This design was run with modified .lib files in place of the original ASAP7 PDK's. Gate delays, capacitances and power were changed (see the excerpt below), so these are not the results of the original ASAP7. The PDK's .lef, .gds and wire RC files are unchanged.

File: src/rtl/imem_loader_pkg.sv
// Shared sizing constants and FSM state type for the streaming
// instruction-memory loader and its byte packer.
package imem_loader_pkg;

  localparam int XLEN             = 32;
  localparam int IMEM_AWIDTH      = 10;
  localparam int CNT_WIDTH        = 16;
  localparam int LOADER_HDR_BYTES = CNT_WIDTH / 8;
  localparam int BYTE_LANES       = XLEN / 8;
  localparam int IMEM_WORDS       = (2 ** IMEM_AWIDTH) / 4;

  typedef enum logic [1:0] {
    IDLE = 2'd0,
    HDR  = 2'd1,
    LOAD = 2'd2,
    DONE = 2'd3
  } loader_state_t;

endpackage

File: src/rtl/imem_loader_byte_packer.sv
// Packs an accepted byte stream little-endian into XLEN-bit words; the
// completed word and its valid pulse are presented in the cycle of the last byte.
module imem_loader_byte_packer
  import imem_loader_pkg::*;
(
  input  logic            i_clk,
  input  logic            i_rst,
  input  logic            i_clr,
  input  logic            i_en,
  input  logic [7:0]      i_byte,
  output logic            o_word_valid,
  output logic [XLEN-1:0] o_word
);

  localparam int                LANE_W    = $clog2(BYTE_LANES);
  localparam logic [LANE_W-1:0] LAST_LANE = LANE_W'(BYTE_LANES - 1);
  localparam logic [LANE_W-1:0] LANE_ONE  = LANE_W'(1);

  logic [LANE_W-1:0] r_lane;
  logic [XLEN-9:0]   r_acc;

  // Lane counter and lower-lane accumulator; the top lane is never stored.
  always_ff @(posedge i_clk) begin
    if (i_rst || i_clr) begin
      r_lane <= '0;
      r_acc  <= '0;
    end else if (i_en) begin
      r_lane <= r_lane + LANE_ONE;
      for (int k = 0; k < BYTE_LANES - 1; k++) begin
        if (r_lane == LANE_W'(k)) begin
          r_acc[8*k +: 8] <= i_byte;
        end
      end
    end
  end

  assign o_word_valid = i_en && (r_lane == LAST_LANE);
  assign o_word       = {i_byte, r_acc};

endmodule

File: src/rtl/imem_loader.sv
// Streaming program loader: header word count, then little-endian payload
// words written sequentially into instruction memory while the core is held in reset.
module imem_loader
  import imem_loader_pkg::*;
(
  input  logic                   i_clk,
  input  logic                   i_rst,
  input  logic                   i_start,
  input  logic                   i_in_valid,
  input  logic [7:0]             i_in_data,
  output logic                   o_in_ready,
  output logic                   o_imem_wen,
  output logic [IMEM_AWIDTH-1:0] o_imem_waddr,
  output logic [XLEN-1:0]        o_imem_wdata,
  output logic                   o_core_rst_n,
  output logic                   o_busy,
  output logic                   o_done,
  output logic                   o_overflow
);

  localparam int                   HDR_IDX_W = $clog2(LOADER_HDR_BYTES + 1);
  localparam logic [HDR_IDX_W-1:0] HDR_LAST  = HDR_IDX_W'(LOADER_HDR_BYTES - 1);
  localparam logic [HDR_IDX_W-1:0] HDR_ONE   = HDR_IDX_W'(1);
  localparam logic [CNT_WIDTH-1:0] CNT_ONE   = CNT_WIDTH'(1);
  localparam logic [CNT_WIDTH-1:0] CAP_WORDS = CNT_WIDTH'(IMEM_WORDS);

  loader_state_t          r_state;
  loader_state_t          w_state_nxt;
  logic [HDR_IDX_W-1:0]   r_hdr_idx;
  logic [CNT_WIDTH-1:0]   r_word_cnt;
  logic [CNT_WIDTH-1:0]   w_cnt_full;
  logic [CNT_WIDTH-1:0]   r_word_idx;
  logic                   r_drain;
  logic                   r_in_ready;
  logic                   r_imem_wen;
  logic [IMEM_AWIDTH-1:0] r_imem_waddr;
  logic [XLEN-1:0]        r_imem_wdata;
  logic                   r_core_rst_n;
  logic                   r_busy;
  logic                   r_done;
  logic                   r_overflow;
  logic                   w_accept;
  logic                   w_start_ok;
  logic                   w_hdr_last;
  logic                   w_pk_en;
  logic                   w_word_valid;
  logic [XLEN-1:0]        w_word;
  logic                   w_in_cap;
  logic                   w_last_word;
  logic                   w_in_ready_nxt;
  logic                   w_busy_nxt;
  logic                   w_done_nxt;
  logic                   w_core_rst_n_nxt;

  assign w_accept    = i_in_valid && r_in_ready;
  assign w_start_ok  = i_start && ((r_state == IDLE) || (r_state == DONE));
  assign w_hdr_last  = (r_state == HDR) && w_accept && (r_hdr_idx == HDR_LAST);
  assign w_pk_en     = (r_state == LOAD) && w_accept;
  assign w_in_cap    = (r_word_idx < CAP_WORDS);
  assign w_last_word = w_word_valid && ((r_word_idx + CNT_ONE) == r_word_cnt);

  imem_loader_byte_packer u_packer (
    .i_clk        (i_clk),
    .i_rst        (i_rst),
    .i_clr        (w_start_ok),
    .i_en         (w_pk_en),
    .i_byte       (i_in_data),
    .o_word_valid (w_word_valid),
    .o_word       (w_word)
  );

  // Header count including the byte on the bus, so the zero-length check needs no extra cycle.
  always_comb begin
    w_cnt_full = r_word_cnt;
    for (int k = 0; k < LOADER_HDR_BYTES; k++) begin
      if (r_hdr_idx == HDR_IDX_W'(k)) begin
        w_cnt_full[8*k +: 8] = i_in_data;
      end else begin
        w_cnt_full[8*k +: 8] = r_word_cnt[8*k +: 8];
      end
    end
  end

  // FSM state register.
  always_ff @(posedge i_clk) begin
    if (i_rst) begin
      r_state <= IDLE;
    end else begin
      r_state <= w_state_nxt;
    end
  end

  // FSM next-state logic; LOAD lingers one write-slot cycle after the last word.
  always_comb begin
    w_state_nxt = r_state;
    case (r_state)
      IDLE: begin
        if (w_start_ok) w_state_nxt = HDR;
        else            w_state_nxt = IDLE;
      end
      HDR: begin
        if (w_hdr_last) begin
          if (w_cnt_full == '0) w_state_nxt = DONE;
          else                  w_state_nxt = LOAD;
        end else begin
          w_state_nxt = HDR;
        end
      end
      LOAD: begin
        if (r_drain) w_state_nxt = DONE;
        else         w_state_nxt = LOAD;
      end
      DONE: begin
        if (w_start_ok) w_state_nxt = HDR;
        else            w_state_nxt = DONE;
      end
      default: w_state_nxt = IDLE;
    endcase
  end

  // FSM output decode from the upcoming state so registered outputs line up with it.
  always_comb begin
    w_busy_nxt       = (w_state_nxt == HDR) || (w_state_nxt == LOAD);
    w_in_ready_nxt   = (w_state_nxt == HDR) || ((w_state_nxt == LOAD) && !w_last_word);
    w_done_nxt       = (w_state_nxt == DONE);
    w_core_rst_n_nxt = (w_state_nxt == DONE);
  end

  // Registered status outputs and the memory write port.
  always_ff @(posedge i_clk) begin
    if (i_rst) begin
      r_in_ready   <= 1'b0;
      r_busy       <= 1'b0;
      r_done       <= 1'b0;
      r_core_rst_n <= 1'b0;
      r_drain      <= 1'b0;
      r_imem_wen   <= 1'b0;
      r_imem_waddr <= '0;
      r_imem_wdata <= '0;
    end else begin
      r_in_ready   <= w_in_ready_nxt;
      r_busy       <= w_busy_nxt;
      r_done       <= w_done_nxt;
      r_core_rst_n <= w_core_rst_n_nxt;
      r_drain      <= w_last_word;
      r_imem_wen   <= w_word_valid && w_in_cap;
      if (w_word_valid && w_in_cap) begin
        r_imem_waddr <= {r_word_idx[IMEM_AWIDTH-3:0], 2'b00};
        r_imem_wdata <= w_word;
      end
    end
  end

  // Session counters: header assembly, word index and sticky capacity overflow.
  always_ff @(posedge i_clk) begin
    if (i_rst) begin
      r_hdr_idx  <= '0;
      r_word_cnt <= '0;
      r_word_idx <= '0;
      r_overflow <= 1'b0;
    end else if (w_start_ok) begin
      r_hdr_idx  <= '0;
      r_word_cnt <= '0;
      r_word_idx <= '0;
      r_overflow <= 1'b0;
    end else begin
      if ((r_state == HDR) && w_accept) begin
        r_word_cnt <= w_cnt_full;
        r_hdr_idx  <= r_hdr_idx + HDR_ONE;
      end
      if (w_word_valid) begin
        r_word_idx <= r_word_idx + CNT_ONE;
        if (!w_in_cap) r_overflow <= 1'b1;
      end
    end
  end

  assign o_in_ready   = r_in_ready;
  assign o_imem_wen   = r_imem_wen;
  assign o_imem_waddr = r_imem_waddr;
  assign o_imem_wdata = r_imem_wdata;
  assign o_core_rst_n = r_core_rst_n;
  assign o_busy       = r_busy;
  assign o_done       = r_done;
  assign o_overflow   = r_overflow;

endmodule

File: config.mk
export PLATFORM = asap7
export DESIGN_NAME = imem_loader
export DESIGN_NICKNAME = d
export VERILOG_FILES = /design/src/rtl/imem_loader_pkg.sv /design/src/rtl/imem_loader_byte_packer.sv /design/src/rtl/imem_loader.sv
export SDC_FILE = /design/constraint.sdc
export NUM_CORES = 1
export LEC_CHECK = 0
export ABC_AREA = 1
export BUFFER_PORTS_ARGS = -buffer_cell BUFx3_ASAP7_75t_R
export CORE_MARGIN = 1
export CORE_UTILIZATION = 45
export CORNER = WC
export CTS_BUF_LIST = BUFx4_ASAP7_75t_R BUFx8_ASAP7_75t_R BUFx16f_ASAP7_75t_R
export CTS_CLUSTER_DIAMETER = 10
export CTS_CLUSTER_SIZE = 28
export DETAILED_ROUTE_END_ITERATION = 16
export MAX_ROUTING_LAYER = M5
export PLACE_DENSITY = 0.7
export SLEW_MARGIN = 10
export SYNTH_ARGS = -nofsm -noshare
export SYNTH_HDL_FRONTEND = slang
export SYNTH_SLANG_ARGS = --single-unit
export TNS_END_PERCENT = 30
export WC_NLDM_LIB_FILES = /design/modified/asap7sc7p5t_AO_RVT_SS_nldm_211120.lib /design/modified/asap7sc7p5t_INVBUF_RVT_SS_nldm_220122.lib /design/modified/asap7sc7p5t_OA_RVT_SS_nldm_211120.lib /design/modified/asap7sc7p5t_SIMPLE_RVT_SS_nldm_211120.lib /design/modified/asap7sc7p5t_SEQ_RVT_SS_nldm_220123.lib
File: constraint.sdc
# times in ps, capacitances in fF
create_clock -name i_clk -period 790 [get_ports i_clk]
set_input_delay 158 -clock i_clk [delete_from_list [all_inputs] [get_ports i_clk]]
set_output_delay 158 -clock i_clk [all_outputs]
set_load 1 [all_outputs]
File: asap7_excerpts/config.mk
# Excerpt of asap7/config.mk
# A value set with ?= is a default, which the design's own settings replace.
export DONT_USE_CELLS          = *x1p*_ASAP7* *xp*_ASAP7*
export DONT_USE_CELLS          += SDF* ICG*
export IO_PLACER_H             ?= M4
export IO_PLACER_V             ?= M5
export PLACE_DENSITY ?= 0.60
export MIN_ROUTING_LAYER       ?= M2
export MIN_CLK_ROUTING_LAYER   ?= M4
export MAX_ROUTING_LAYER       ?= M7
File: asap7_excerpts/tech.lef
# Excerpt of asap7/lef/asap7_tech_1x_201209.lef
LAYER M1
  TYPE ROUTING ;
  DIRECTION VERTICAL ;
  PITCH 0.036 ;
  WIDTH 0.018 ;
END M1
LAYER M2
  TYPE ROUTING ;
  DIRECTION HORIZONTAL ;
  WIDTH 0.018 ;
  PITCH 0.045 0.036 ;
END M2
LAYER M3
  TYPE ROUTING ;
  DIRECTION VERTICAL ;
  PITCH 0.036 ;
  WIDTH 0.018 ;
END M3
LAYER M4
  TYPE ROUTING ;
  DIRECTION HORIZONTAL ;
  PITCH 0.048 ;
  WIDTH 0.024 ;
END M4
LAYER M5
  TYPE ROUTING ;
  DIRECTION VERTICAL ;
  PITCH 0.048 ;
  WIDTH 0.024 ;
END M5
LAYER M6
  TYPE ROUTING ;
  DIRECTION HORIZONTAL ;
  PITCH 0.064 ;
  WIDTH 0.032 ;
END M6
LAYER M7
  TYPE ROUTING ;
  DIRECTION VERTICAL ;
  PITCH 0.064 ;
  WIDTH 0.032 ;
  TYPE ROUTING ;
  DIRECTION VERTICAL ;
END M7
# Excerpt of asap7/lef/asap7sc7p5t_28_R_1x_220121a.lef
SITE asap7sc7p5t
  CLASS CORE ;
  SIZE 0.054 BY 0.270 ;
END asap7sc7p5t
File: asap7_excerpts/setRC.tcl
# Excerpt of asap7/setRC.tcl
# kohm/um and fF/um, for estimates until the routed wires are extracted.
set_layer_rc -layer M2 -resistance 4.62311E-02 -capacitance 1.84542E-01
set_layer_rc -layer M3 -resistance 3.63251E-02 -capacitance 1.53955E-01
set_layer_rc -layer M4 -resistance 2.03083E-02 -capacitance 1.89434E-01
set_layer_rc -layer M5 -resistance 1.93005E-02 -capacitance 1.71593E-01
set_layer_rc -layer M6 -resistance 1.18619E-02 -capacitance 1.76146E-01
set_layer_rc -layer M7 -resistance 1.25311E-02 -capacitance 1.47030E-01
set_wire_rc -signal -resistance 3.23151E-02 -capacitance 1.73323E-01
set_wire_rc -clock -resistance 5.13971E-02 -capacitance 1.44549E-01
File: asap7_excerpts/modified/cells.lib
/* modified .lib (not the original values) */
/* Excerpt of the modified library that the flow read. It holds, for a selection of cell families,
   the type with the most total area after synthesis of the first run. It also covers part of the
   worst setup path after synthesis of the first run. Delay tables are given for some arcs of that
   path, cut to the rows and columns near its slews and loads. Where several tables fit an arc's
   edges, the slowest sets its delay; tables that set no delay on this path are left out. The other
   tables are samples, cut to their first index points. Units and nominal conditions, the same in
   each file, are given once. Everything else is left out. */
/* /design/modified/asap7sc7p5t_AO_RVT_SS_nldm_211120.lib (modified) */
library (asap7sc7p5t_AO_RVT_SS_nldm_211120) {
  delay_model : table_lookup;
  capacitive_load_unit (1,ff);
  leakage_power_unit : "1pW";
  time_unit : "1ps";
  voltage_unit : "1V";
  nom_voltage : 0.63;
  lu_table_template (delay_template_7x7_x1) {
    variable_1 : input_net_transition;
    variable_2 : total_output_net_capacitance;
  }
  cell (AO21x1_ASAP7_75t_R) {
    area : 0.08748;
    leakage_power () {
      value : 1037.12;
    }
    pin (Y) {
      direction : output;
      function : "(A1 * A2) + (B)";
    }
    pin (A1) {
      direction : input;
      capacitance : 0.699728;
    }
    pin (A2) {
      direction : input;
      capacitance : 0.718423;
    }
    pin (B) {
      direction : input;
      capacitance : 0.719632;
    }
  }
  cell (AOI21x1_ASAP7_75t_R) {
    area : 0.11664;
    pin (Y) {
      direction : output;
      function : "(!A1 * !B) + (!A2 * !B)";
      timing () {
        related_pin : "B";
        timing_sense : negative_unate;
        timing_type : combinational;
        when : "(A1 * !A2)";
        cell_rise (delay_template_7x7_x1) {
          index_1 ("40, 80");
          index_2 ("0.36, 0.72, 1.44");
          values ( \
            "21.6245, 24.8408, 30.6607", \
            "27.0534, 31.4121, 39.083" \
          );
        }
      }
    }
    pin (A1) {
      direction : input;
      capacitance : 1.40005;
    }
    pin (A2) {
      direction : input;
      capacitance : 1.20408;
    }
    pin (B) {
      direction : input;
      capacitance : 1.45024;
    }
  }
}
/* /design/modified/asap7sc7p5t_INVBUF_RVT_SS_nldm_220122.lib (modified) */
library (asap7sc7p5t_INVBUF_RVT_SS_nldm_211120) {
  lu_table_template (delay_template_7x7_x1) {
    variable_1 : input_net_transition;
    variable_2 : total_output_net_capacitance;
  }
  cell (BUFx2_ASAP7_75t_R) {
    area : 0.0729;
    leakage_power () {
      value : 1584.16;
    }
    pin (Y) {
      direction : output;
      function : "A";
      timing () {
        related_pin : "A";
        timing_sense : positive_unate;
        timing_type : combinational;
        cell_rise (delay_template_7x7_x1) {
          index_1 ("5, 10");
          index_2 ("1.44, 2.88");
          values ( \
            "34.9022, 42.4779", \
            "37.615, 45.2246" \
          );
        }
      }
    }
    pin (A) {
      direction : input;
      capacitance : 0.511565;
    }
  }
  cell (INVx1_ASAP7_75t_R) {
    area : 0.04374;
    leakage_power () {
      value : 410.152;
    }
    pin (Y) {
      direction : output;
      function : "!A";
      timing () {
        related_pin : "A";
        timing_sense : negative_unate;
        timing_type : combinational;
        cell_rise (delay_template_7x7_x1) {
          index_1 ("80, 160");
          index_2 ("0.72, 1.44, 2.88");
          values ( \
            "38.2238, 51.4821, 71.3913", \
            "50.0646, 68.4412, 96.2599" \
          );
        }
      }
    }
    pin (A) {
      direction : input;
      capacitance : 0.549828;
    }
  }
}
/* /design/modified/asap7sc7p5t_OA_RVT_SS_nldm_211120.lib (modified) */
library (asap7sc7p5t_OA_RVT_SS_nldm_211120) {
  lu_table_template (delay_template_7x7_x1) {
    variable_1 : input_net_transition;
    variable_2 : total_output_net_capacitance;
  }
  power_lut_template (power_template_7x7_x1) {
    variable_1 : input_transition_time;
    variable_2 : total_output_net_capacitance;
  }
  cell (OA211x2_ASAP7_75t_R) {
    area : 0.11664;
    leakage_power () {
      value : 1773.33;
    }
    pin (Y) {
      direction : output;
      function : "(A1 * B * C) + (A2 * B * C)";
      internal_power () {
        related_pin : "C";
        when : "(!A1 * A2 * B)";
        rise_power (power_template_7x7_x1) {
          index_1 ("5, 10, 20");
          index_2 ("1.44, 2.88, 5.76");
          values ( \
            "0.285524, 0.293006, 0.303645", \
            "0.284181, 0.291686, 0.302423", \
            "0.281817, 0.289918, 0.300505" \
          );
        }
      }
    }
    pin (A1) {
      direction : input;
      capacitance : 0.407266;
    }
    pin (A2) {
      direction : input;
      capacitance : 0.433263;
    }
    pin (B) {
      direction : input;
      capacitance : 0.328448;
    }
    pin (C) {
      direction : input;
      capacitance : 0.33764;
    }
  }
  cell (OAI21x1_ASAP7_75t_R) {
    area : 0.11664;
    pin (Y) {
      direction : output;
      function : "(!A1 * !A2) + (!B)";
      timing () {
        related_pin : "B";
        timing_sense : negative_unate;
        timing_type : combinational;
        when : "(!A1 * A2)";
        cell_rise (delay_template_7x7_x1) {
          index_1 ("10, 20, 40, 80");
          index_2 ("1.44, 2.88");
          values ( \
            "22.1509, 30.7467", \
            "28.6553, 37.2177", \
            "38.2312, 49.6664", \
            "50.5643, 66.8321" \
          );
        }
      }
    }
    pin (A1) {
      direction : input;
      capacitance : 0.925416;
    }
    pin (A2) {
      direction : input;
      capacitance : 0.78693;
    }
    pin (B) {
      direction : input;
      capacitance : 1.0508;
    }
  }
}
/* /design/modified/asap7sc7p5t_SIMPLE_RVT_SS_nldm_211120.lib (modified) */
library (asap7sc7p5t_SIMPLE_RVT_SS_nldm_211120) {
  lu_table_template (delay_template_7x7_x1) {
    variable_1 : input_net_transition;
    variable_2 : total_output_net_capacitance;
  }
  power_lut_template (power_template_7x7_x1) {
    variable_1 : input_transition_time;
    variable_2 : total_output_net_capacitance;
  }
  cell (AND2x2_ASAP7_75t_R) {
    area : 0.08748;
    leakage_power () {
      value : 1806.77;
    }
    pin (Y) {
      direction : output;
      function : "(A * B)";
      timing () {
        related_pin : "A";
        timing_sense : positive_unate;
        timing_type : combinational;
        cell_rise (delay_template_7x7_x1) {
          index_1 ("5, 10");
          index_2 ("1.44, 2.88, 5.76");
          values ( \
            "54.1134, 64.9637, 84.0744", \
            "56.8403, 67.6852, 86.8093" \
          );
        }
      }
    }
    pin (A) {
      direction : input;
      capacitance : 0.420646;
    }
    pin (B) {
      direction : input;
      capacitance : 0.460965;
    }
  }
  cell (NAND2x1_ASAP7_75t_R) {
    area : 0.08748;
    leakage_power () {
      value : 611.94;
    }
    pin (Y) {
      direction : output;
      function : "(!A) + (!B)";
      timing () {
        related_pin : "A";
        timing_sense : negative_unate;
        timing_type : combinational;
        cell_fall (delay_template_7x7_x1) {
          index_1 ("80, 160");
          index_2 ("0.72, 1.44, 2.88");
          values ( \
            "32.4227, 39.9568, 52.3767", \
            "40.1286, 50.9261, 67.7141" \
          );
        }
      }
    }
    pin (A) {
      direction : input;
      capacitance : 1.22087;
    }
    pin (B) {
      direction : input;
      capacitance : 1.22027;
    }
  }
  cell (NAND2x2_ASAP7_75t_R) {
    area : 0.1458;
    pin (Y) {
      direction : output;
      function : "(!A) + (!B)";
      timing () {
        related_pin : "B";
        timing_sense : negative_unate;
        timing_type : combinational;
        cell_rise (delay_template_7x7_x1) {
          index_1 ("40, 80");
          index_2 ("1.44, 2.88, 5.76");
          values ( \
            "32.3436, 41.1127, 54.8839", \
            "43.1314, 54.9074, 73.4564" \
          );
        }
      }
    }
    pin (A) {
      direction : input;
      capacitance : 2.36441;
    }
    pin (B) {
      direction : input;
      capacitance : 2.52245;
    }
  }
  cell (NOR2x1_ASAP7_75t_R) {
    area : 0.08748;
    leakage_power () {
      value : 784.467;
    }
    pin (Y) {
      direction : output;
      function : "(!A * !B)";
      timing () {
        related_pin : "B";
        timing_sense : negative_unate;
        timing_type : combinational;
        cell_fall (delay_template_7x7_x1) {
          index_1 ("20, 40, 80");
          index_2 ("1.44, 2.88, 5.76, 11.52");
          values ( \
            "20.245, 27.7287, 42.5361, 71.7944", \
            "27.0918, 35.6262, 50.4482, 79.7658", \
            "36.9817, 48.6935, 66.5705, 95.8877" \
          );
        }
      }
      internal_power () {
        related_pin : "B";
        rise_power (power_template_7x7_x1) {
          index_1 ("5, 10, 20");
          index_2 ("0.72, 1.44, 2.88");
          values ( \
            "0.277548, 0.281587, 0.283805", \
            "0.270106, 0.274951, 0.279005", \
            "0.264103, 0.268045, 0.274096" \
          );
        }
      }
    }
    pin (A) {
      direction : input;
      capacitance : 1.08124;
    }
    pin (B) {
      direction : input;
      capacitance : 1.099;
    }
  }
  cell (OR4x1_ASAP7_75t_R) {
    area : 0.10206;
    leakage_power () {
      value : 671.418;
    }
    pin (Y) {
      direction : output;
      function : "(A) + (B) + (C) + (D)";
      timing () {
        related_pin : "A";
        timing_sense : positive_unate;
        timing_type : combinational;
        cell_rise (delay_template_7x7_x1) {
          index_1 ("5, 10");
          index_2 ("0.72, 1.44");
          values ( \
            "28.4198, 35.614", \
            "31.1825, 38.378" \
          );
        }
      }
    }
    pin (A) {
      direction : input;
      capacitance : 0.565068;
    }
    pin (B) {
      direction : input;
      capacitance : 0.520078;
    }
    pin (C) {
      direction : input;
      capacitance : 0.51597;
    }
    pin (D) {
      direction : input;
      capacitance : 0.535445;
    }
  }
  cell (TIELOx1_ASAP7_75t_R) {
    area : 0.04374;
    leakage_power () {
      value : 0.840158;
    }
    pin (L) {
      direction : output;
      function : "0";
    }
  }
  cell (XOR2x2_ASAP7_75t_R) {
    area : 0.16038;
    leakage_power () {
      value : 1316.61;
    }
    pin (Y) {
      direction : output;
      function : "(A * !B) + (!A * B)";
      timing () {
        related_pin : "A";
        timing_sense : positive_unate;
        timing_type : combinational;
        when : "!B";
        cell_rise (delay_template_7x7_x1) {
          index_1 ("5, 10");
          index_2 ("1.44, 2.88");
          values ( \
            "49.2428, 58.3446", \
            "51.4142, 60.4965" \
          );
        }
      }
    }
    pin (A) {
      direction : input;
      capacitance : 1.13532;
    }
    pin (B) {
      direction : input;
      capacitance : 1.20755;
    }
  }
}
/* /design/modified/asap7sc7p5t_SEQ_RVT_SS_nldm_220123.lib (modified) */
library (asap7sc7p5t_SEQ_RVT_SS_nldm_220123) {
  lu_table_template (delay_template_7x7) {
    variable_1 : input_net_transition;
    variable_2 : total_output_net_capacitance;
  }
  power_lut_template (passive_power_template_7x1) {
    variable_1 : input_transition_time;
  }
  cell (DFFHQNx1_ASAP7_75t_R) {
    area : 0.2916;
    leakage_power () {
      value : 2298.22;
    }
    pin (QN) {
      direction : output;
      function : "IQN";
      timing () {
        related_pin : "CLK";
        timing_sense : non_unate;
        timing_type : rising_edge;
        cell_fall (delay_template_7x7) {
          index_1 ("5, 10");
          index_2 ("2.88, 5.76");
          values ( \
            "164.4, 199.052", \
            "167.715, 202.377" \
          );
        }
      }
    }
    pin (CLK) {
      direction : input;
      capacitance : 0.527033;
      internal_power () {
        when : "(!D * !QN)";
        fall_power (passive_power_template_7x1) {
          index_1 ("5, 10");
          values ( \
            "0.487406, 0.485135" \
          );
        }
      }
    }
    pin (D) {
      direction : input;
      capacitance : 0.619177;
    }
    ff (IQN,IQNN) {
      clocked_on : "CLK";
      next_state : "!D";
    }
  }
}
Results with the modified .lib:
**After elaboration in Yosys (flattened, before gate mapping)**

Cells that the tools add are included.

- Memories kept: 0
- Output and inout bits: 48
- Memory bits (read-only): 0
- Bits in latches: 0
- Word-level logic and storage cells: 63
- RAM bits: 0
- Input port bits: 12
- Register bits after elaboration: 108

- Bitwise operators: 1
- Equal/unequal tests: 11
- $lt $le $gt $ge: 1
- Shift-type cells: 0
- Divide/modulo/power cells: 0
- Multiply operators: 0
- Add/subtract/negate cells: 3
- Muxes and demuxes: 8
- Reduce and logical (&&, ||, !) cells: 23

Operators with widths:

| kind | number |
|---|---|
| 16-bit by 1-bit adder with 16-bit output (second input constant) | 1 |
| 16-bit equality test | 1 |
| 16-bit logical NOT | 1 |
| 16-bit by 9-bit < comparator with 1-bit output (second input constant) | 1 |
| 8-bit 2-to-1 mux | 2 |
| 2-bit equality test (second input constant) | 6 |
| 1-bit logical AND | 9 |
| 2-bit by 1-bit equality test with 1-bit output (second input constant) | 4 |
| 2-bit case mux with 4 select lines | 1 |
| 2-bit AND reduction | 4 |
| 2-bit logical NOT | 3 |
| 2-bit by 1-bit adder with 2-bit output (second input constant) | 2 |
| 1-bit logical OR | 4 |
| 2-bit 2-to-1 mux | 2 |
| 1-bit 2-to-1 mux | 3 |
| 2-bit OR reduction | 1 |
| 1-bit logical NOT | 1 |
| 1-bit inverter | 1 |

**Longest topological paths before layout**

Gate-level depths: netlist of the first run.

- Depth in word-level cells: 9
- Depth in mapped cells: 14
- Gate-level depth less buffers: 13

**Modules after synthesis**

Synthesis of the first run repeated with hierarchy kept, for this count alone.

- Cell total of the unflattened synthesis: 794
- Area total of the unflattened synthesis: 97.263 sq um

By module, submodules not included:

| module | cells an instance | times used | area an instance (sq um) |
|---|---|---|---|
| imem_loader | 631 | 1 | 74.329 |
| imem_loader_byte_packer | 163 | 1 | 22.934 |

**Worst setup path before layout of the first run**

No wires, ideal clock.

- Kind: register to register
- From: register r_state[1]
- To: register r_in_ready (netlist: o_in_ready)
- Slack: 28.8 ps
- Library setup time: 54.3 ps
- Cell stages (with the launch flop): 11
- Data arrival time: 706.8 ps
- Buffers on the path: 0
- Cell sequence: DFFHQNx1 INVx1 NOR2x1 NAND2x2 INVx3 NAND2x2 OA21x2 INVx1 OAI21x1 NAND2x1 AOI21x1

- Word-level cells in the longest chain between the ends: 8

Ends and longest elaborated chain:

| element | line | RTL |
|---|---|---|
| start, declared | imem_loader.sv:27 | `loader_state_t r_state;` |
| start signal, assigned | imem_loader.sv:89 | `r_state <= w_state_nxt;` |
| 2-bit by 1-bit equality test with 1-bit output (tied with other cells) | imem_loader.sv:57, imem_loader.sv:96 |  |
| 1-bit logical AND / 1-bit logical OR (equally long branches) | imem_loader.sv:57, imem_loader.sv:56 |  |
| 1-bit logical AND, on equally long branches | imem_loader.sv:57, imem_loader.sv:56 |  |
| 2-bit 2-to-1 mux (tied with other cells) | imem_loader.sv:102 | `if (w_hdr_last) begin` |
| 2-bit case mux with 4 select lines | imem_loader.sv:96 | `case (r_state)` |
| 2-bit equality test | imem_loader.sv:124 | `w_in_ready_nxt = (w_state_nxt == HDR) \|\| ((w_state_nxt == LOAD) && !w_last_word);` |
| 1-bit logical AND | imem_loader.sv:124 |  |
| 1-bit logical OR (*) | imem_loader.sv:124 |  |
| end signal, assigned | imem_loader.sv:141 | `r_in_ready <= w_in_ready_nxt;` |
| end, declared | imem_loader.sv:34 | `logic r_in_ready;` |

Mark *: on every way between the ends. The rest lies on a longest branch, timed or not.
A chain may end at the register's enable or synchronous reset.

**Worst setup path in the final report of the first run**

- From: register r_hdr_idx[0]
- To: register r_in_ready (netlist: o_in_ready)

- Word-level cells in the longest chain between the ends: 9

Ends and longest elaborated chain:

| element | line | RTL |
|---|---|---|
| start, declared | imem_loader.sv:29 | `logic [HDR_IDX_W-1:0] r_hdr_idx;` |
| start signal, assigned | imem_loader.sv:169 | `r_hdr_idx <= r_hdr_idx + HDR_ONE;` |
| 2-bit by 1-bit equality test with 1-bit output / 2-bit logical NOT (equally long branches) | imem_loader.sv:57, imem_loader.sv:76 |  |
| 8-bit 2-to-1 mux | imem_loader.sv:76 | `if (r_hdr_idx == HDR_IDX_W'(k)) begin` |
| 16-bit logical NOT | imem_loader.sv:103 | `if (w_cnt_full == '0) w_state_nxt = DONE;` |
| 1-bit 2-to-1 mux | imem_loader.sv:103 |  |
| 2-bit 2-to-1 mux (*) | imem_loader.sv:102 |  |
| 2-bit case mux with 4 select lines (*) | imem_loader.sv:96 |  |
| 2-bit equality test | imem_loader.sv:124 |  |
| 1-bit logical AND | imem_loader.sv:124 |  |
| 1-bit logical OR (*) | imem_loader.sv:124 |  |

Marks and branches as above.

**Use of the excerpt's cells after synthesis of the first run**

Instances and area:

| cell type | number | total area (sq um) |
|---|---|---|
| DFFHQNx1 | 108 | 31.493 |
| OA211x2 | 71 | 8.281 |
| NOR2x1 | 84 | 7.348 |
| AO21x1 | 83 | 7.261 |
| BUFx2 | 97 | 7.071 |
| INVx1 | 138 | 6.036 |
| AOI21x1 | 31 | 3.616 |
| NAND2x1 | 32 | 2.799 |
| NAND2x2 | 8 | 1.166 |
| OAI21x1 | 8 | 0.933 |
| XOR2x2 | 5 | 0.802 |
| OR4x1 | 2 | 0.204 |
| AND2x2 | 2 | 0.175 |
| TIELOx1 | 1 | 0.044 |
| other types (16) | 112 | 13.399 |
| total | 782 | 90.629 |

**Worst setup path after synthesis of the first run, arc by arc**

No wires, ideal clock.

- Kind: register to register
- Clock arrival at the launching flip-flop: 0.0 ps

Arcs:

| cell type | pins | edge in and out | slew at the input (ps) | load capacitance (fF) | cell delay (ps) |
|---|---|---|---|---|---|
| DFFHQNx1 | CLK -> QN | rise -> fall | 0.0 | 4.50 | 180.6 |
| INVx1 | A -> Y | fall -> rise | 127.4 | 1.10 | 53.8 |
| NOR2x1 | B -> Y | rise -> fall | 68.2 | 3.53 | 48.7 |
| NAND2x2 | A -> Y | fall -> rise | 67.9 | 4.82 | 66.8 |
| INVx3 | A -> Y | rise -> fall | 78.3 | 6.93 | 54.9 |
| NAND2x2 | B -> Y | fall -> rise | 58.7 | 4.03 | 54.0 |
| OA21x2 | B -> Y | rise -> rise | 63.5 | 3.04 | 91.6 |
| INVx1 | A -> Y | rise -> fall | 59.7 | 1.05 | 34.5 |
| OAI21x1 | B -> Y | fall -> rise | 36.0 | 2.32 | 42.9 |
| NAND2x1 | A -> Y | rise -> fall | 98.7 | 2.50 | 52.4 |
| AOI21x1 | B -> Y | fall -> rise | 55.9 | 0.62 | 26.4 |

- Data arrival time: 706.8 ps
- Required time: 735.7 ps
- Slack: 28.8 ps

Results with the modified .lib:
==> key figures, run 1 <==
Logic synthesis
  – Simple-Gate Fraction of Synth Area: between 10% and 20%
  – Combinational family with the most area after synthesis: compound AO/OA/AOI/OAI gates
  – Post-synthesis cell type count: 30
  – Syn avg cell area: ~0.12 um^2
  – Adder-cell share of the synthesized area: 0%
  – Sequential area share after synthesis: between 30% and 40%
  – Cells after Synth: 782
  – Xor/xnor share of the synthesized area: less than 1%
  – Complex-gate fraction of the synthesized area: between 20 and 30%
  – Yosys warns: 1
  – Mapped Area: around 91 um^2
  – Flops & latches, synth: 108

Placement
  – DP HPWL: 1210 um
  – Dpl ws: 3.55 ps
  – IO Port Bufs: 57
  – Dpl cell area: between 90 and 100 um^2
  – Cell count after placement: 867
  – RePlAce Congestion: between 0.5 and 0.6

Power and ir drop
  – VDD IR max: ~1.1 mV
  – Pwr Density: roughly 2500 mW/mm^2
  – Pleak: a little over 1000 nW
  – Final Total Pwr: between 0.2 and 0.25 mW

Global routing
  – Aggregate global routing overflow: 0
  – First-pass GRT wire length: about 2600 um
  – Vias in the first global route: ~5300
  – Largest net degree at the start of global routing: 41
  – Global router's overall resource usage: 10.1%

Layout
  – Final nets: ~800
  – Most common cell after layout, fill and taps aside: INVx1
  – Post-Layout Cell Count: roughly 900
  – Register area: around 32 um^2
  – Multi-input gate area: approximately 44 um^2
  – Final instance area: between 90 and 100 um^2
  – ANT cells: 0
  – Share of cells above drive strength 1: 35.3%
  – Core Util, Final: slightly below 50%
  – Fillcell total: approximately 1000
  – Most frequent cells in the layout: INVx1, DFFHQNx1, NOR2x1, AO21x1, OA211x2
  – Area Overhead vs Synth: 7.14%

Worst setup path
  – Critical Path Sink: o_in_ready$_SDFF_PP0_
  – CP Capture Type: register
  – Worst-path maximum fanout: 6
  – Critical Path Start Type: register
  – Crit Reg-Reg Endpoint: o_in_ready$_SDFF_PP0_
  – R2R depth: 11
  – CP arrival: 907 ps
  – Worst EP required: between 900 and 1000 ps
  – WS Path Type: reg -> reg
  – Crit path depth: 11
  – R2r setup slk: ~20 ps
  – Critical Path Start: r_hdr_idx[0]$_SDFFE_PP0P_
  – CP Buf/Inv Count: 1
  – Most used cell, CP: NOR2x1
  – CP max-delay cell: DFFHQNx2
  – Worst-path cell chain: BUFx2 -> AO21x1 -> OAI21x1 -> NOR2x1 -> NAND2x1 -> NOR2x1 -> AOI21x1 -> NOR2x1 -> OAI21x1 -> NAND2x1 -> AOI21x1
  – Top delay family on crit path: flip-flops
  – Reg2reg start: r_hdr_idx[0]$_SDFFE_PP0P_
  – Crit path largest cell delay: roughly 260 ps

STA
  – WHS: between 40 and 50 ps
  – Tmin final: slightly below 800 ps
  – Fmax: 1300 MHz
  – Final setup skew: ~15 ps
  – Worst slew margin: around 27%
  – Final Setup Violations: 0
  – Unrepaired setup endpoints after global routing: yes
  – Setup WS post-layout: approximately 20 ps
  – Fin Setup TNS: 0 ps
  – Final hold violations: 0
  – Least-Margin Pin Slew: 233 ps
  – Crit share post-route: between 90% and 100%
  – Final slew viol count: 0

Job
  – Max-cap violations: 0

Floorplan
  – DIE HEIGHT: approximately 16 um
  – Die Footprint: about 260 um^2
  – Io pins: 60
  – Chip width: 16.2 um
  – Initial core utilization: between 40 and 50%
  – Core Region: between 150 and 200 um^2
  – Rows: 52

Hold path
  – Min-delay worst type: in -> reg

Detailed routing
  – Post-route antenna net violation count: 0
  – # DRC: 0
  – Post-Route WL: 1660 um
  – DR vias/cell: 6.56
  – DR WL/cell: about 1.8 um
  – Vias: between 5000 and 6000
  – DRT Pass-1 Iters: 3
  – Initial DRC count: between 100 and 150

CTS
  – Clock buffer depth: 2
  – CTS H-tree depth: 3
  – Reg clk slew, reported paths: around 85 ps
  – Total clock buffers created by CTS: 9
  – Clk Latency, worst-skew pair: between 150 and 200 ps
  – Sink Count: 108
  – TritonCTS clock tree: done
  – CTS Root Cell: BUFx4

Outcome
  – Status: finished, final reports clean
-- cell families (layout without fill, tap and decap cells) --
kind of cell,after synthesis,count (layout)
buffers and inverters,260,271
other,1,2
XOR/XNOR,5,5
flip-flops,108,108
AO/OA/AOI/OAI,246,246
AND/OR/NAND/NOR,162,163
-- report_power, final --
group          switching [mW]  internal, mW
clock network          0.0560        0.0332
logic                 0.00948       0.00782
registers            0.000650         0.138
-- synthesized netlist by cell type --
master	instances	share of area, %
INVx1	138	6.7
DFFHQNx1	108	35
BUFx2	97	7.8
NOR2x1	84	8.1
AO21x1	83	8.0
OA211x2	71	9.1
OA21x2	49	5.5
NAND2x1	32	3.1
AOI21x1	31	4.0
NOR3x1	19	3.4
BUFx3	11	1.1
NAND2x2	8	1.3
OAI21x1	8	1.0
INVx2	7	0.45
NOR2x2	6	0.97
XOR2x2	5	0.88
INVx3	4	0.32
NAND3x1	3	0.53
AND2x2	2	0.19
AND3x1	2	0.19
AOI211x1	2	0.39
BUFx12f	2	0.58
OR3x1	2	0.19
OR4x1	2	0.23
AO211x2	1	0.26
AOI22x1	1	0.16
BUFx6f	1	0.16
NAND3x2	1	0.32
NOR3x2	1	0.32
TIELOx1	1	0.048
-- metal layers --
layer	vias to the layer above	global-route usage [%]	wire, um
M6	0	-	0
M4	49	2.26	119
M3	229	14.8	789
M5	0	2.03	46
M2	3161	18.7	705
M7	-	-	0
M1	2454	-	-
-- cell type report --
class	instances	area share, %
clock inverter	7	1.85
sequential	108	32.4
tap	104	3.12
tie	2	0.0901
multi-input combinational	414	45.0
inverter	149	6.98
clock buffer	9	0.946
timing repair buffer	106	9.52
-- repair_timing --
action                                  in CTS  in global routing
setup buffers                                1                 12
endpoints found under the setup margin       2                 16
hold buffers                                 0                  2
endpoints found under the hold margin        0                  2
pin swaps                                    0                 11
gates cloned                                 0                  1
gates resized for setup                      0                  7
-- registers in the layout, indices dropped and copies added (netlist names) --
signal           count
u_packer.r_lane      2
r_word_idx          16
o_imem_wen           1
r_word_cnt          16
r_drain              1
r_hdr_idx            2
o_in_ready           1
o_done               1
r_state              2
o_imem_wdata        32
o_overflow           1
o_busy               1
o_imem_waddr         8
u_packer.r_acc      24
-- tightest hold or removal path, cell delays in order --
cell	delay, ps
BUFx2	27
BUFx3	50
NOR2x1	28
-- worst min-delay path by stage --
| stage | slack (ps) | cells after the start | start | endpoint |
|---|---|---|---|---|
| 6_report | 41 | 3 | i_rst | o_done$_SDFF_PP0_ |
| 5_1_grt | 35 | 3 | i_rst | o_done$_SDFF_PP0_ |
| 4_1_cts | 4 | 2 | i_rst | r_state[0]$_SDFF_PP0_ |
| 3_5_place_dp | 182 | 3 | r_drain$_SDFF_PP0_ | r_state[0]$_SDFF_PP0_ |
| 3_3_place_gp | 186 | 3 | r_drain$_SDFF_PP0_ | r_state[0]$_SDFF_PP0_ |
| 2_1_floorplan | 171 | 3 | r_drain$_SDFF_PP0_ | r_state[0]$_SDFF_PP0_ |
Note: power is estimated with default switching activity, not from simulation.
==> run 2: changes to the inputs <==
Settings changed: CORE_UTILIZATION 45 to 39, PLACE_DENSITY 0.7 to 0.63.
Results with the modified .lib:
==> run 2 against run 1 <==
Effect of this change:
- via count up 1.3%
- first-iteration DRC count up 21%
- hold slack worse by 24 ps
- count of clock-buffer cells in the layout unchanged
- critical path type unchanged
- clock power up 2%
==> key figures, run 2 (synthesis gave the netlist of run 1 again) <==
Worst setup path
  – CP Capture Type: register
  – WS Path Type: reg -> reg
  – Critical Path Start Type: register
  – Worst EP required: 912 ps (-15 ps)
  – Worst-path maximum fanout: 5 (-1)
  – CP arrival: 891 ps (-16 ps)

STA
  – Final hold violations: 0 (unchanged)
  – Final slew viol count: 0 (unchanged)
  – Tmin final: 768 ps (-1.76 ps)
  – Unrepaired setup endpoints after global routing: yes
  – Final setup skew: 14.3 ps (-0.750 ps)
  – Worst slew margin: 22.8% (-4.5 points)
  – Crit share post-route: 97.2% (-0.22 points)
  – Fmax: 1300 MHz (+0.23%)
  – Final Setup Violations: 0 (unchanged)
  – Least-Margin Pin Slew: 247 ps (+14.6 ps)

CTS
  – CTS Root Cell: BUFx4
  – CTS H-tree depth: 3 (unchanged)
  – Post-CTS Hold Fix Bufs: 0 (unchanged)
  – Reg clk slew, reported paths: 93 ps (+8 ps)
  – Clk Latency, worst-skew pair: 158 ps (-2 ps)
  – Total clock buffers created by CTS: 9 (unchanged)
  – Clock buffer depth: 2 (unchanged)
  – TritonCTS clock tree: done
  – Sink Count: 108 (unchanged)

Layout
  – Fillcell total: 1178 (+13%)
  – Most frequent cells in the layout: INVx1, DFFHQNx1, NOR2x1, AO21x1, OA211x2
  – Most common cell after layout, fill and taps aside: INVx1
  – Multi-input gate area: 43.7 um^2 (-0.20%)
  – Final instance area: 96.6 um^2 (-0.54%)
  – Share of cells above drive strength 1: 34.7% (-0.62 points)
  – Core Util, Final: 42.1% (-6.8 points)
  – Register area: 31.5 um^2 (about the same)
  – Final nets: 796 (-0.75%)
  – Area Overhead vs Synth: 6.56%
  – Max FFs per register: 32 (unchanged)
  – ANT cells: 0 (unchanged)

Detailed routing
  – DR vias/cell: 6.63 (+1.1%)
  – Top sig layer: M5
  – DR WL/cell: 1.96 um (+6.0%)
  – Initial DRC count: 145 (+21%)
  – DRT M2 WL: 751 um (+6.5%)
  – Vias: 5971 (+1.3%)
  – DRT Pass-1 Iters: 4 (+1)
  – Post-route antenna net violation count: 0 (unchanged)
  – M3 wire length: 875 um (+11%)
  – Post-Route WL: 1760 um (+6.2%)
  – # DRC: 0 (unchanged)
  – M4 wire len: 93 um (-22%)

Outcome
  – Status: finished, final reports clean

Placement
  – IO Port Bufs: 57 (unchanged)
  – RePlAce Congestion: 0.615 (+3.4%)
  – Dpl cell area: 93.2 um^2 (+0.36%)
  – DP HPWL: 1280 um (+6.0%)

Floorplan
  – DIE HEIGHT: 17.2 um (+6.5%)
  – Initial core utilization: 39.5% (-6.1 points)
  – Chip width: 17.2 um (+6.5%)
  – Core Region: 229 um^2 (+16%)
  – Rows: 56 (+7.7%)
  – Die Footprint: 297 um^2 (+13%)
  – Io pins: 60 (unchanged)

Global routing
  – First-pass GRT wire length: 2770 um (+4.9%)
  – Global router's overall resource usage: 9.38% (-0.70 points)
  – Largest net degree at the start of global routing: 41 (unchanged)
  – Vias in the first global route: 5443 (+1.8%)
  – Aggregate global routing overflow: 0 (unchanged)

Power and ir drop
  – VDD IR max: 0.966 mV (-14%)
  – Pleak: 1000 nW (-2.2%)
  – Pwr Density: 2570 mW/mm^2 (+1.5%)

Job
  – Max-cap violations: 0 (unchanged)

Hold path
  – Min-delay worst type: in -> reg
## run 2: cell types whose count changed in the layout (fill, tap and decap cells not counted), sizes merged
| cell | change |
|---|---|
| BUF | -5 |
| NAND2 | -1 |
## run 2: per-layer routing
layer / vias up / GRT usage [%]
M1: 2441 / -
M2: 3265 / 17.2
M3: 221 / 14.6
M4: 44 / 1.35
M5: 0 / 1.85
M6: 0 / -
M7: - / -
## run 2: report_power, final
group          leakage, nW  switching (mW)  internal (mW)  total [mW]
Sequential             198        0.000631          0.138       0.139
Clock                 24.6          0.0579         0.0333      0.0912
Combinational          777         0.00965        0.00781      0.0182
Total                 1000          0.0682          0.179       0.249
## run 2: area by class of cell
| class | count | area share [%] |
|---|---|---|
| tie | 2 | 0.0906 |
| clock buffer | 9 | 0.951 |
| multi-input combinational | 413 | 45.2 |
| clock inverter | 7 | 1.83 |
| sequential | 108 | 32.6 |
| inverter | 149 | 7.00 |
| timing repair buffer | 101 | 8.94 |
| tap | 112 | 3.38 |
## run 2: worst max-delay path, stage by stage (launching register included)
cell      delay, ps
DFFHQNx1        210
NOR2x2           66
BUFx4f           73
INVx1            31
NOR2x1           31
INVx1            42
AOI21x1          24
NOR2x1           35
NOR2x1           32
NAND2x1          47
NOR3x1           42
NAND2x1          42
NOR3x1           34
AOI21x1          21
## run 2: metrics by stage
stage	TNS [ps]	hold slack (ps)	instances	setup slack [ps]	power, mW
global placement	0	177	877	23.6	0.163
floorplan	0	171	783	28.8	0.159
finish	0	17.2	901	21.8	0.249
detailed placement	0	176	877	14.1	0.163
global route	-2.43	10.5	901	-2.43	0.255
CTS	0	14.9	896	3.58	0.249
## run 2: final timing paths
check                             start               endpoint  slack, ps  depth (start not counted)
max          r_word_idx[1]$_SDFFE_PP0P_  o_in_ready$_SDFF_PP0_         22                         13
min                               i_rst  r_state[1]$_SDFF_PP0_         17                          2
max reg2reg  r_word_idx[1]$_SDFFE_PP0P_  o_in_ready$_SDFF_PP0_         22                         13
min reg2reg          r_drain$_SDFF_PP0_  r_state[0]$_SDFF_PP0_        173                          3
## run 2: timing repair
action / in CTS / in global routing
setup buffers: 3 / 5
endpoints found under the setup margin: 2 / 23
pin swaps: 0 / 2
gates cloned: 0 / 0
resized for setup: 0 / 2
